**config.mk**
```make
export PLATFORM = asap7
export DESIGN_NAME = time_counter
export DESIGN_NICKNAME = d
export VERILOG_FILES = /design/src/rtl/time_counter.sv
export SDC_FILE = /design/constraint.sdc
export NUM_CORES = 1
export LEC_CHECK = 0
export BUFFER_PORTS_ARGS = -buffer_cell BUFx4_ASAP7_75t_R
export CAP_MARGIN = 20
export CELL_PAD_IN_SITES_DETAIL_PLACEMENT = 1
export CELL_PAD_IN_SITES_GLOBAL_PLACEMENT = 1
export CORE_ASPECT_RATIO = 0.5
export CORE_MARGIN = 1.2
export CORE_UTILIZATION = 35
export CORNER = TC
export CTS_CLUSTER_SIZE = 28
export DETAILED_ROUTE_END_ITERATION = 8
export GPL_ROUTABILITY_DRIVEN = 0
export MAX_ROUTING_LAYER = M5
export PLACE_DENSITY_LB_ADDON = 0.1
export SLEW_MARGIN = 10
export SYNTH_ARGS = -nofsm -noshare
export SYNTH_HDL_FRONTEND = slang
export SYNTH_SLANG_ARGS = --single-unit
```
**constraint.sdc**
```tcl
# times in ps, capacitances in fF
create_clock -name CLK -period 355 [get_ports CLK]
set_clock_uncertainty 15 [all_clocks]
set_input_delay 0 -clock CLK [delete_from_list [all_inputs] [get_ports CLK]]
set_output_delay 0 -clock CLK [all_outputs]
set_load 5 [all_outputs]
```
**src/rtl/time_counter.sv**
```systemverilog
// ============================================================================
// time_counter
//   12-hour wall clock with AM/PM flag. A prescaler divides CLK down to a
//   one-second tick. Ticks advance a hidden seconds counter, and seconds carry
//   into minutes and then into hours. While SET_TIME is high, timekeeping is
//   frozen and the HRS_INC / MINS_INC strobes step the displayed time
//   directly. Every output comes straight from a flop.
//
// Parameters
//   CLK_DIV     CLK cycles per second of timekeeping (2..65535)
//
// Ports
//   CLK         clock, rising edge
//   RESET_N     asynchronous active-low reset -> 12:00:00 AM
//   SET_TIME    1 = set mode (counting frozen, increment strobes honoured)
//   HRS_INC     hour increment strobe (set mode only)
//   MINS_INC    minute increment strobe (set mode only, no carry into hours)
//   TIME_HRS    current hour, 1..12
//   TIME_MINS   current minute, 0..59
//   TIME_AM_PM  0 = AM, 1 = PM
//   TIME_SECS   current second, 0..59 (present only when the optional
//               build macro TIME_COUNTER_SECS_OUT_EN is defined)
//
// Build option
//   TIME_COUNTER_SECS_OUT_EN  adds the TIME_SECS output port
// ============================================================================
module time_counter #(
   parameter int CLK_DIV = 256
) (
   input  logic       CLK,
   input  logic       RESET_N,
   input  logic       SET_TIME,
   input  logic       HRS_INC,
   input  logic       MINS_INC,
   output logic [3:0] TIME_HRS,
   output logic [5:0] TIME_MINS,
   output logic       TIME_AM_PM
`ifdef TIME_COUNTER_SECS_OUT_EN
   ,
   output logic [5:0] TIME_SECS
`endif
);

   localparam int             PW        = $clog2(CLK_DIV);
   localparam logic [PW-1:0]  PRESC_MAX = PW'(CLK_DIV - 1);

   // state
   logic [PW-1:0] presc_q, presc_d;
   logic [5:0]    secs_q,  secs_d;
   logic [5:0]    mins_d;
   logic [3:0]    hrs_d;
   logic          ampm_d;

   // advance strobes
   logic          tick;
   logic          sec_wrap;
   logic          min_adv;
   logic          min_wrap;
   logic          hr_adv;

   // -------------------------------------------------------------------------
   // Advance decode. In set mode the strobes replace the carry chain: a
   // minute strobe never carries into hours, so hr_adv comes only from
   // HRS_INC there. In run mode the strobes are ignored entirely.
   // -------------------------------------------------------------------------
   always_comb begin
      tick     = !SET_TIME && (presc_q == PRESC_MAX);
      sec_wrap = tick && (secs_q == 6'd59);
      min_adv  = SET_TIME ? MINS_INC : sec_wrap;
      min_wrap = min_adv && (TIME_MINS == 6'd59);
      hr_adv   = SET_TIME ? HRS_INC : min_wrap;
   end

   // -------------------------------------------------------------------------
   // Next-state
   // -------------------------------------------------------------------------
   always_comb begin
      presc_d = presc_q;
      secs_d  = secs_q;
      mins_d  = TIME_MINS;
      hrs_d   = TIME_HRS;
      ampm_d  = TIME_AM_PM;

      // Prescaler and seconds sit at zero in set mode. This lets the first
      // tick after release arrive a full CLK_DIV cycles later.
      if (SET_TIME) begin
         presc_d = '0;
         secs_d  = '0;
      end else if (tick) begin
         presc_d = '0;
         secs_d  = (secs_q == 6'd59) ? 6'd0 : secs_q + 6'd1;
      end else begin
         presc_d = presc_q + 1'b1;
      end

      if (min_adv)
         mins_d = (TIME_MINS == 6'd59) ? 6'd0 : TIME_MINS + 6'd1;

      // 12 -> 1 -> ... -> 11 -> 12. The meridiem flips entering 12.
      if (hr_adv) begin
         hrs_d = (TIME_HRS == 4'd12) ? 4'd1 : TIME_HRS + 4'd1;
         if (TIME_HRS == 4'd11)
            ampm_d = ~TIME_AM_PM;
      end
   end

   // -------------------------------------------------------------------------
   // Registers. The outputs are the state flops themselves.
   // -------------------------------------------------------------------------
   always_ff @(posedge CLK or negedge RESET_N) begin
      if (!RESET_N) begin
         presc_q    <= '0;
         secs_q     <= '0;
         TIME_MINS  <= '0;
         TIME_HRS   <= 4'd12;
         TIME_AM_PM <= 1'b0;
      end else begin
         presc_q    <= presc_d;
         secs_q     <= secs_d;
         TIME_MINS  <= mins_d;
         TIME_HRS   <= hrs_d;
         TIME_AM_PM <= ampm_d;
      end
   end

`ifdef TIME_COUNTER_SECS_OUT_EN
   assign TIME_SECS = secs_q;
`endif

endmodule

```
**After elaboration in Yosys (flattened, before gate mapping)**

Index checks and enable logic that the tools add are counted.

- Output and inout port bits: 11
- Word-level logic and storage cells: 30
- Input bits: 5
- Register bits after elaboration: 25

- Bitwise operators: 1
- Mux-type cells: 9
- Equality and inequality tests: 5
- $add $sub $neg: 4
- Reductions and logical operators: 6

Operators by type and width:

| cell | number |
|---|---|
| 2-to-1 mux 6 bit | 4 |
| 2-to-1 mux 8 bit | 2 |
| adder 6 x 1 -> 6 bit, second input constant | 2 |
| equality test 6 bit, second input constant | 2 |
| adder 8 x 1 -> 8 bit, second input constant | 1 |
| equality test 4 bit, second input constant | 2 |
| equality test 8 bit, second input constant | 1 |
| adder 4 x 1 -> 4 bit, second input constant | 1 |
| 2-to-1 mux 4 bit | 1 |
| logical AND 1 bit | 3 |
| 2-to-1 mux 1 bit | 2 |
| AND reduction 2 bit | 1 |
| nonzero test 2 bit | 1 |
| zero test 1 bit | 1 |
| NOT 1 bit | 1 |

**Logic depth before layout (Yosys ltp)**

Gate-level depths: netlist of the first run.

- Depth after elaboration: 7
- Mapped depth: 6
- Gate-level depth less buffers: 5

**Worst setup path before layout of the first run**

Ideal clock, no wire load.

- Kind: flip-flop to flip-flop
- Start point: register presc_q[0]
- End point: register TIME_AM_PM
- Path buffers: 1
- Stages on the path, launching flop included: 7
- Clock period less this slack: 331.9 ps
- Data required time: 312.0 ps
- Path slack: 23.1 ps
- Library setup time: 28.0 ps
- Data arrival time: 288.8 ps
- Cells stage by stage: DFFASRHQNx1 OR5x1 BUFx6f OR4x1 OA31x2 OR5x1 XNOR2x1

- Longest elaborated chain between the ends: 7

Ends and longest elaborated chain:

| item | RTL line | source |
|---|---|---|
| start: declaration | 48 | `logic [PW-1:0] presc_q, presc_d;` |
| start signal: assignment | 118 | `presc_q <= presc_d;` |
| equality test 8 bit | 67 | `tick = !SET_TIME && (presc_q == PRESC_MAX);` |
| logical AND 1 bit | 67 |  |
| logical AND 1 bit | 68 | `sec_wrap = tick && (secs_q == 6'd59);` |
| 2-to-1 mux 1 bit | 69 | `min_adv = SET_TIME ? MINS_INC : sec_wrap;` |
| logical AND 1 bit | 70 | `min_wrap = min_adv && (TIME_MINS == 6'd59);` |
| 2-to-1 mux 1 bit | 71 | `hr_adv = SET_TIME ? HRS_INC : min_wrap;` |
| AND reduction 2 bit (no line) | - |  |
| end signal: assignment | 122 | `TIME_AM_PM <= ampm_d;` |
| end: declaration | 37 | `output logic TIME_AM_PM` |

No other way between the ends.
A chain may end at the register's enable or synchronous reset.

**Worst setup path in the final report of the first run**

- Start point: register presc_q[1]
- End point: register TIME_AM_PM

Same word-level chain as after synthesis.

==> out/qor.csv, run 1 <==
metric;value;unit
run status;completed;
Lkg Pwr;17.4;nW
post-synth top area cell;DFFASRHQNx1;
critical path launch point type;flip-flop;
Iteration-0 DRC Markers;18;
# rows;19;
CTS tree;built;
Clock power frac;15.1;%
DR pass1 iterations;3;
pre-CTS setup slack;28.6;ps
largest net degree at the start of global routing;26;
TritonCTS buffer count;3;
diode count;0;
Max Slew Vio Count;0;
most frequent cells in the layout;DFFASRHQNx1, TIEHIx1, INVx1, BUFx4, BUFx2;
register area;9.48;µm²
Design Power;0.307;mW
Worst Path Class, Setup;reg2reg;
fraction of layout cells with a size suffix above 1;34.2;%
Critical Path RT;373;ps
Fillers;343;
worst reg-to-reg path cell count;5;
Async SR Flop Fraction;100;%
die height;7.72;µm
VDD IR-drop max;4.27;mV
Netlist cell types;29;
Port Buffer Count;15;
syn avg cell area;0.149;µm²
Setup Fix Bufs, Post-CTS;0;
top-area cell type share of the netlist area;47.8;%
Slew HR;64.2;%
Starting Density;36.5;%
Reg clk slew, reported paths;45;ps
Layout area overhead;25.9;%
Die Area;101;µm²
via count;1393;
RSZ-0062 raised after global routing;false;
# DRC;0;
Max Fclk;3.01;GHz
max_cap viols;0;
Cells after Synth;133;
PD cells;12300;nW/µm²
multi-input logic area;9.24;µm²
Fin Setup TNS;0;ps
GRT overflow;0;
post-cts resize count;0;
FF+latch count, synth;25;
Int Power;0.180;mW
yosys warns;1;
post-layout util;46.0;%
first-pass GRT wire length;650;µm
Routed WL;373;µm
Worst-Margin Slew;115;ps
Sw Ratio;41.3;%
Data arrival, critical path;351;ps
Hold Vio Cnt, Final;0;
Ports;16;
Final setup viols;0;
ANT nets after route;0;
die extent in x;13.0;µm
hold crit path type;in2reg;
sequential-to-total area share from yosys stat;47.8;%
vias per inst;6.11;
Root Buffer;BUFx2;
Seq pwr share;36.7;%
Psw;0.127;mW
vias in the first global route;1418;
critical path endpoint category;flip-flop;
Logic pwr share;48.2;%
Worst Hold Depth;4;
post-route clock period utilization;93.6;%
clk sinks;25;
depth of the CTS H-tree;1;
fin nets;196;
mean routed wirelength per cell;1.64;µm
final setup margin;22.9;ps
GRT Util Overall;6.48;%
largest fanout on the critical path;8;
Synth Flop Type;DFFASRHQNx1;
HPWL after DPL;273;µm
min Tclk post-route;332;ps
Mapped Area;19.8;µm²
Core Region;54.3;µm²
top cells by area, synth;DFFASRHQNx1, OA21x2, OAI21x1, OR4x1, INVx1;
CTS Buffer Depth;2;
Clock Latency Late Sink;52;ps
## Yosys cell counts, types with 2 or more instances
master and n:
OR4x1 7, NAND2x1 8, OA211x2 2, AND3x1 7
NOR3x1 2, DFFASRHQNx1 25, INVx1 16, AND4x1 2
OR2x2 4, BUFx2 2, OA21x2 9, AND2x2 5
XNOR2x2 4, XOR2x2 2, OAI21x1 7, AOI21x1 2
OR3x1 8, OR5x1 3, AO21x1 3, NOR2x1 6
## path summary, 6_finish.rpt
| path | to | start | slack [ps] |
|---|---|---|---|
| min reg2reg | TIME_MINS[4] | TIME_MINS[4] | 45 |
| min | TIME_HRS[0] | HRS_INC | 3 |
| max reg2reg | TIME_AM_PM | presc_q[1] | 23 |
| min in group asynchronous | TIME_AM_PM | RESET_N | 12 |
| max in group asynchronous | TIME_HRS[2] | RESET_N | 254 |
| max | TIME_AM_PM | presc_q[1] | 23 |
## critical path: stages, from the launching register on
cell and delay (ps):
DFFASRHQNx1 82, OR5x1 62, OR4x1 46, OA31x2 38, OR5x1 56, XNOR2x1 14
## logic make-up (layout without fill, tap and decap cells)
kind of cell / after synthesis / after routing / share of synthesized area, %
flops: 25 / 25 / 47.8
other cells: 1 / 25 / 0.220
simple gates: 54 / 54 / 25.9
xor+xnor: 7 / 7 / 5.73
compound gates: 26 / 26 / 14.9
buf+inv: 20 / 53 / 5.44
## stage by stage
stage               cell area [µm²]  hold slack, ps  cells
floorplan                      20.9           -41.7    157
global placement               23.8          -0.303    213
detailed placement             23.8          -0.133    213
CTS                            25.0            1.96    228
global route                   25.0            2.98    228
finish                         25.0            3.49    228
## registers in the layout, indices dropped and copies added (netlist names)
register,cells
TIME_AM_PM,1
TIME_HRS,4
TIME_MINS,6
presc_q,8
secs_q,6
## area by class of cell
| cell class | count | share of cell area [%] |
|---|---|---|
| well taps | 38 | 4.43 |
| flip-flops and latches | 25 | 37.9 |
| inverters | 16 | 2.80 |
| tie cells | 25 | 4.38 |
| repair buffers | 33 | 11.8 |
| clock buffers | 4 | 1.69 |
| multi-input cells | 87 | 37.0 |
## timing repair
| item | CTS | global route |
|---|---|---|
| hold buffers | 11 | 0 |
| endpoints found under the hold margin | 43 | 0 |
| endpoints found under the setup margin | 0 | 0 |
## metal layers
metal,GRT usage (%),routed length (µm)
M4,2.12,24
M5,0.851,5
M6,-,0
M7,-,0
M3,9.74,177
M2,11.5,165
## power by group through the flow
stage	Sequential, mW	Clock (mW)	Combinational [mW]
after floorplan	0.113	0	0.102
after global placement	0.115	0	0.148
after detailed placement	0.116	0	0.148
after CTS	0.113	0.0471	0.150
after global routing	0.115	0.0499	0.157
final	0.113	0.0463	0.148
No activity file was read; power rests on OpenSTA's default activity.
==> inputs of run 2 (changes only) <==
--- a/config.mk
+++ b/config.mk
@@ -9,7 +9,6 @@
 export CAP_MARGIN = 20
 export CELL_PAD_IN_SITES_DETAIL_PLACEMENT = 1
 export CELL_PAD_IN_SITES_GLOBAL_PLACEMENT = 1
-export CORE_ASPECT_RATIO = 0.5
 export CORE_MARGIN = 1.2
 export CORE_UTILIZATION = 35
 export CORNER = TC
==> out/qor.csv, run 2 (same netlist as run 1, synthesis figures left out) <==
metric;value;unit;change
critical path endpoint category;flip-flop;;unchanged
Ports;16;;unchanged
Fillers;360;;was 343
# DRC;0;;unchanged
run status;completed;;unchanged
Lkg Pwr;17.2;nW;was 17.4 nW
capturing point of the worst reg2reg path;TIME_AM_PM;;unchanged
RSZ-0062 raised after global routing;false;;unchanged
critical path launch point;presc_q[1];;unchanged
CP endpoint;TIME_AM_PM;;unchanged
DP Cell Count;229;;was 213
Die Area;98.6;µm²;was 101 µm²
depth of the CTS H-tree;1;;unchanged
largest fanout on the critical path;8;;unchanged
# hold bufs at CTS;11;;unchanged
Reg clk slew, reported paths;42;ps;was 45 ps
diode count;0;;unchanged
most frequent cells in the layout;DFFASRHQNx1, TIEHIx1, INVx1, BUFx2, BUFx4;;was DFFASRHQNx1, TIEHIx1, INVx1, BUFx4, BUFx2
fin cells;244;;was 228
first-pass GRT wire length;653;µm;was 650 µm
register area;9.48;µm²;unchanged
Root Buffer;BUFx2;;unchanged
HPWL after DPL;283;µm;was 273 µm
critical path launch point type;flip-flop;;unchanged
Max Slew Vio Count;0;;unchanged
GRT overflow;0;;unchanged
post-cts resize count;0;;unchanged
Worst-Margin Slew;116;ps;was 115 ps
post-route clock period utilization;92.2;%;was 93.6%
Port Buffer Count;15;;unchanged
Layout area overhead;27.6;%;was 25.9%
Fin Setup TNS;0;ps;unchanged
Critical Path RT;374;ps;was 373 ps
pre-CTS setup slack;29.6;ps;was 28.6 ps
hold crit path type;in2reg;;unchanged
Core Region;54.3;µm²;about the same
Max Fclk;3.06;GHz;was 3.01 GHz
Area after DPL;24.2;µm²;was 23.8 µm²
via count;1406;;was 1393
CTS tree;built;;unchanged
die height;9.93;µm;was 7.72 µm
final setup margin;27.8;ps;was 22.9 ps
Worst Path Class, Setup;reg2reg;;unchanged
reg-to-reg critical path startpoint;presc_q[1];;unchanged
Routed WL;387;µm;was 373 µm
Iteration-0 DRC Markers;15;;was 18
worst reg-to-reg path cell count;5;;unchanged
mean routed wirelength per cell;1.59;µm;was 1.64 µm
setup slack, reg-to-reg;28;ps;was 23 ps
PD cells;11800;nW/µm²;was 12300 nW/µm²
vias in the first global route;1398;;was 1418
min Tclk post-route;327;ps;was 332 ps
clk sinks;25;;unchanged
max_cap viols;0;;unchanged
TritonCTS buffer count;3;;unchanged
multi-input logic area;9.24;µm²;unchanged
Final setup viols;0;;unchanged
Hold Vio Cnt, Final;0;;unchanged
fin nets;196;;unchanged
Clock Latency Late Sink;50;ps;was 52 ps
vias per inst;5.76;;was 6.11
post-layout instance area;25.3;µm²;was 25.0 µm²
die extent in x;9.93;µm;was 13.0 µm
DR pass1 iterations;3;;unchanged
Slew HR;63.6;%;was 64.2%
Setup Fix Bufs, Post-CTS;0;;unchanged
Data arrival, critical path;346;ps;was 351 ps
CTS Buffer Depth;2;;unchanged
largest net degree at the start of global routing;26;;unchanged
post-layout util;46.6;%;was 46.0%
fraction of layout cells with a size suffix above 1;34.2;%;unchanged
register with the highest flop count;presc_q;;unchanged
Regs by FF count;presc_q: 8 flops, TIME_MINS: 6 flops, secs_q: 6 flops;;unchanged
Starting Density;36.5;%;about the same
# rows;27;;was 19
VDD IR-drop max;2.31;mV;was 4.27 mV
ANT nets after route;0;;unchanged
Largest register FFs;8;;unchanged
GRT Util Overall;6.67;%;was 6.48%
run 2: changes by cell type in the layout (fill, tap and decap cells not counted):
cell / previous run / this run
BUFx2: 14 / 15
BUFx10: 1 / 0
run 2: worst min-delay path by stage:
stage / to / start / cells after the start
global placement: TIME_HRS[1] / RESET_N / 1
floorplan: TIME_HRS[2] / RESET_N / 0
detailed placement: TIME_HRS[1] / RESET_N / 1
global route: TIME_HRS[0] / HRS_INC / 4
finish: TIME_HRS[0] / HRS_INC / 4
CTS: TIME_HRS[0] / HRS_INC / 4
run 2: critical path, stage by stage (launching register included):
cell	delay, ps
DFFASRHQNx1	81
OR5x1	60
OR4x1	45
OA31x2	38
OR5x1	56
XNOR2x1	14
run 2: power breakdown:
group,internal (mW),switching [mW],leakage [nW]
combinational,0.0688,0.0795,12.9
sequential,0.0908,0.0221,3.97
clock,0.0116,0.0247,0.273
total,0.171,0.126,17.2
run 2: area by class of cell:
cell class,instances,area share [%]
Tie cell,25,4.32
Tap cell,54,6.22
Timing Repair Buffer,33,11.6
Multi-Input combinational cell,87,36.5
Sequential cell,25,37.4
Clock buffer,4,1.15
Inverter,16,2.76
run 2: metal layers:
metal  global-route usage [%]  wire (µm)
M2                       11.4        161
M4                       1.48         19
M6                          -          0
M7                          -          0
M3                       10.4        195
M5                       1.67         11
run 2: through the flow:
step	hold WS (ps)	power [mW]
finish	2.18	0.298
global route	0.368	0.312
CTS	1.23	0.301
detailed placement	-0.218	0.264
global placement	-0.727	0.262
floorplan	-41.7	0.215
==> inputs of run 3 (changes only) <==
--- a/config.mk
+++ b/config.mk
@@ -7,11 +7,12 @@
 export LEC_CHECK = 0
 export BUFFER_PORTS_ARGS = -buffer_cell BUFx4_ASAP7_75t_R
 export CAP_MARGIN = 20
-export CELL_PAD_IN_SITES_DETAIL_PLACEMENT = 1
-export CELL_PAD_IN_SITES_GLOBAL_PLACEMENT = 1
+export CELL_PAD_IN_SITES_DETAIL_PLACEMENT = 2
+export CELL_PAD_IN_SITES_GLOBAL_PLACEMENT = 2
 export CORE_MARGIN = 1.2
 export CORE_UTILIZATION = 35
 export CORNER = TC
+export CTS_BUF_LIST = BUFx4_ASAP7_75t_R BUFx8_ASAP7_75t_R BUFx16f_ASAP7_75t_R
 export CTS_CLUSTER_SIZE = 28
 export DETAILED_ROUTE_END_ITERATION = 8
 export GPL_ROUTABILITY_DRIVEN = 0
==> out/qor.csv, run 3 (same netlist as run 1, synthesis figures left out) <==
metric;value;unit;change
run status;completed;;unchanged
# DRC;0;;unchanged
CTS tree;built;;unchanged
Largest register FFs;8;;unchanged
first-pass GRT wire length;710;µm;was 653 µm
Ports;16;;unchanged
Final setup viols;0;;unchanged
depth of the CTS H-tree;1;;unchanged
Core Region;54.3;µm²;unchanged
Design Power;0.306;mW;was 0.298 mW
# rows;27;;unchanged
Max Fclk;3.10;GHz;was 3.06 GHz
Routed WL;417;µm;was 387 µm
max_cap viols;0;;unchanged
TritonCTS buffer count;3;;unchanged
setup slack, reg-to-reg;32;ps;was 28 ps
Reg clk slew, reported paths;28;ps;was 42 ps
die extent in x;9.93;µm;unchanged
register with the highest flop count;presc_q;;unchanged
Data arrival, critical path;346;ps;about the same
critical path endpoint category;flip-flop;;unchanged
GRT overflow;0;;unchanged
largest net degree at the start of global routing;26;;unchanged
Worst-Margin Slew;116;ps;about the same
VDD IR-drop max;2.42;mV;was 2.31 mV
GRT Util Overall;7.21;%;was 6.67%
Regs by FF count;presc_q: 8 flops, TIME_MINS: 6 flops, secs_q: 6 flops;;unchanged
mean routed wirelength per cell;1.73;µm;was 1.59 µm
Starting Density;36.5;%;unchanged
Logic pwr share;48.7;%;was 49.8%
vias per inst;5.93;;was 5.76
Iteration-0 DRC Markers;46;;was 15
Hold Vio Cnt, Final;0;;unchanged
Port Buffer Count;15;;unchanged
Root Buffer;BUFx4;;was BUFx2
critical path launch point type;flip-flop;;unchanged
min Tclk post-route;323;ps;was 327 ps
Clock power frac;14.2;%;was 12.2%
post-cts resize count;0;;unchanged
clk sinks;25;;unchanged
die height;9.93;µm;unchanged
Seq pwr share;37.1;%;was 38.0%
Sw Ratio;42.4;%;was 42.5%
Psw;0.130;mW;was 0.126 mW
Critical Path RT;378;ps;was 374 ps
DR pass1 iterations;2;;was 3
Fin Setup TNS;0;ps;unchanged
diode count;0;;unchanged
ANT nets after route;0;;unchanged
largest fanout on the critical path;8;;unchanged
Setup Fix Bufs, Post-CTS;0;;unchanged
Lkg Pwr;17.0;nW;was 17.2 nW
vias in the first global route;1491;;was 1398
Worst Path Class, Setup;reg2reg;;unchanged
HPWL after DPL;305;µm;was 283 µm
Clock Latency Late Sink;54;ps;was 50 ps
post-route clock period utilization;91.0;%;was 92.2%
hold crit path type;in2reg;;unchanged
fraction of layout cells with a size suffix above 1;33.2;%;was 34.2%
most frequent cells in the layout;DFFASRHQNx1, TIEHIx1, BUFx4, INVx1;;was DFFASRHQNx1, TIEHIx1, INVx1, BUFx2, BUFx4
fin nets;193;;was 196
Die Area;98.6;µm²;unchanged
RSZ-0062 raised after global routing;false;;unchanged
Layout area overhead;26.8;%;was 27.6%
via count;1429;;was 1406
Max Slew Vio Count;0;;unchanged
CTS Buffer Depth;2;;unchanged
PD cells;12200;nW/µm²;was 11800 nW/µm²
Int Power;0.176;mW;was 0.171 mW
Slew HR;63.8;%;was 63.6%
## run 3: area by class of cell
class                   count  area, µm²
fillers                   364       29.2
repair buffers             30       2.71
clock inverters             1     0.0583
flip-flops and latches     25       9.48
inverters                  16      0.700
well taps                  54       1.57
clock buffers               3      0.306
tie cells                  25       1.09
multi-input cells          87       9.24
## run 3: what timing repair did
action | in CTS | in global routing
hold endpoints to repair | 43 | 0
setup endpoints to repair | 0 | 0
hold buffers | 9 | 0
## run 3: path summary, 6_finish.rpt
path / depth (start not counted) / to / start
max in group asynchronous: 5 / TIME_HRS[2] / RESET_N
min in group asynchronous: 5 / TIME_HRS[1] / RESET_N
worst max-delay path: 5 / TIME_AM_PM / presc_q[1]
worst min-delay path: 5 / TIME_MINS[5] / MINS_INC
worst min register to register: 1 / TIME_MINS[4] / TIME_MINS[4]
worst max register to register: 5 / TIME_AM_PM / presc_q[1]
## run 3: power groups by stage
| stage | registers (mW) | clock network, mW | logic, mW |
|---|---|---|---|
| floorplan | 0.113 | 0 | 0.102 |
| global placement | 0.115 | 0 | 0.147 |
| detailed placement | 0.116 | 0 | 0.149 |
| CTS | 0.114 | 0.0436 | 0.151 |
| global route | 0.116 | 0.0466 | 0.157 |
| finish | 0.114 | 0.0433 | 0.149 |
## run 3: worst max-delay path: stages (launching register included)
cell	delay, ps
DFFASRHQNx1	77
OR5x1	60
OR4x1	46
OA31x2	38
OR5x1	55
XNOR2x1	14
## run 3: per-stage QoR
step	setup slack (ps)	util (%)	instance area, µm²	std cells	hold WS, ps
finish	32.1	46.3	25.2	241	0.410
global route	21.6	46.3	25.2	241	1.83
CTS	31.4	46.3	25.2	241	0.227
detailed placement	31.5	44.4	24.1	228	-0.0440
global placement	35.3	44.4	24.1	228	-0.442
floorplan	23.1	-	20.9	157	-41.7
## run 3: per-layer routing
layer	wire [µm]	share of wire, %	track usage [%]
M2	169	41	11.6
M3	220	53	12.0
M4	14	3.4	1.27
M5	13	3.1	1.79
M6	0	0	-
M7	0	0	-
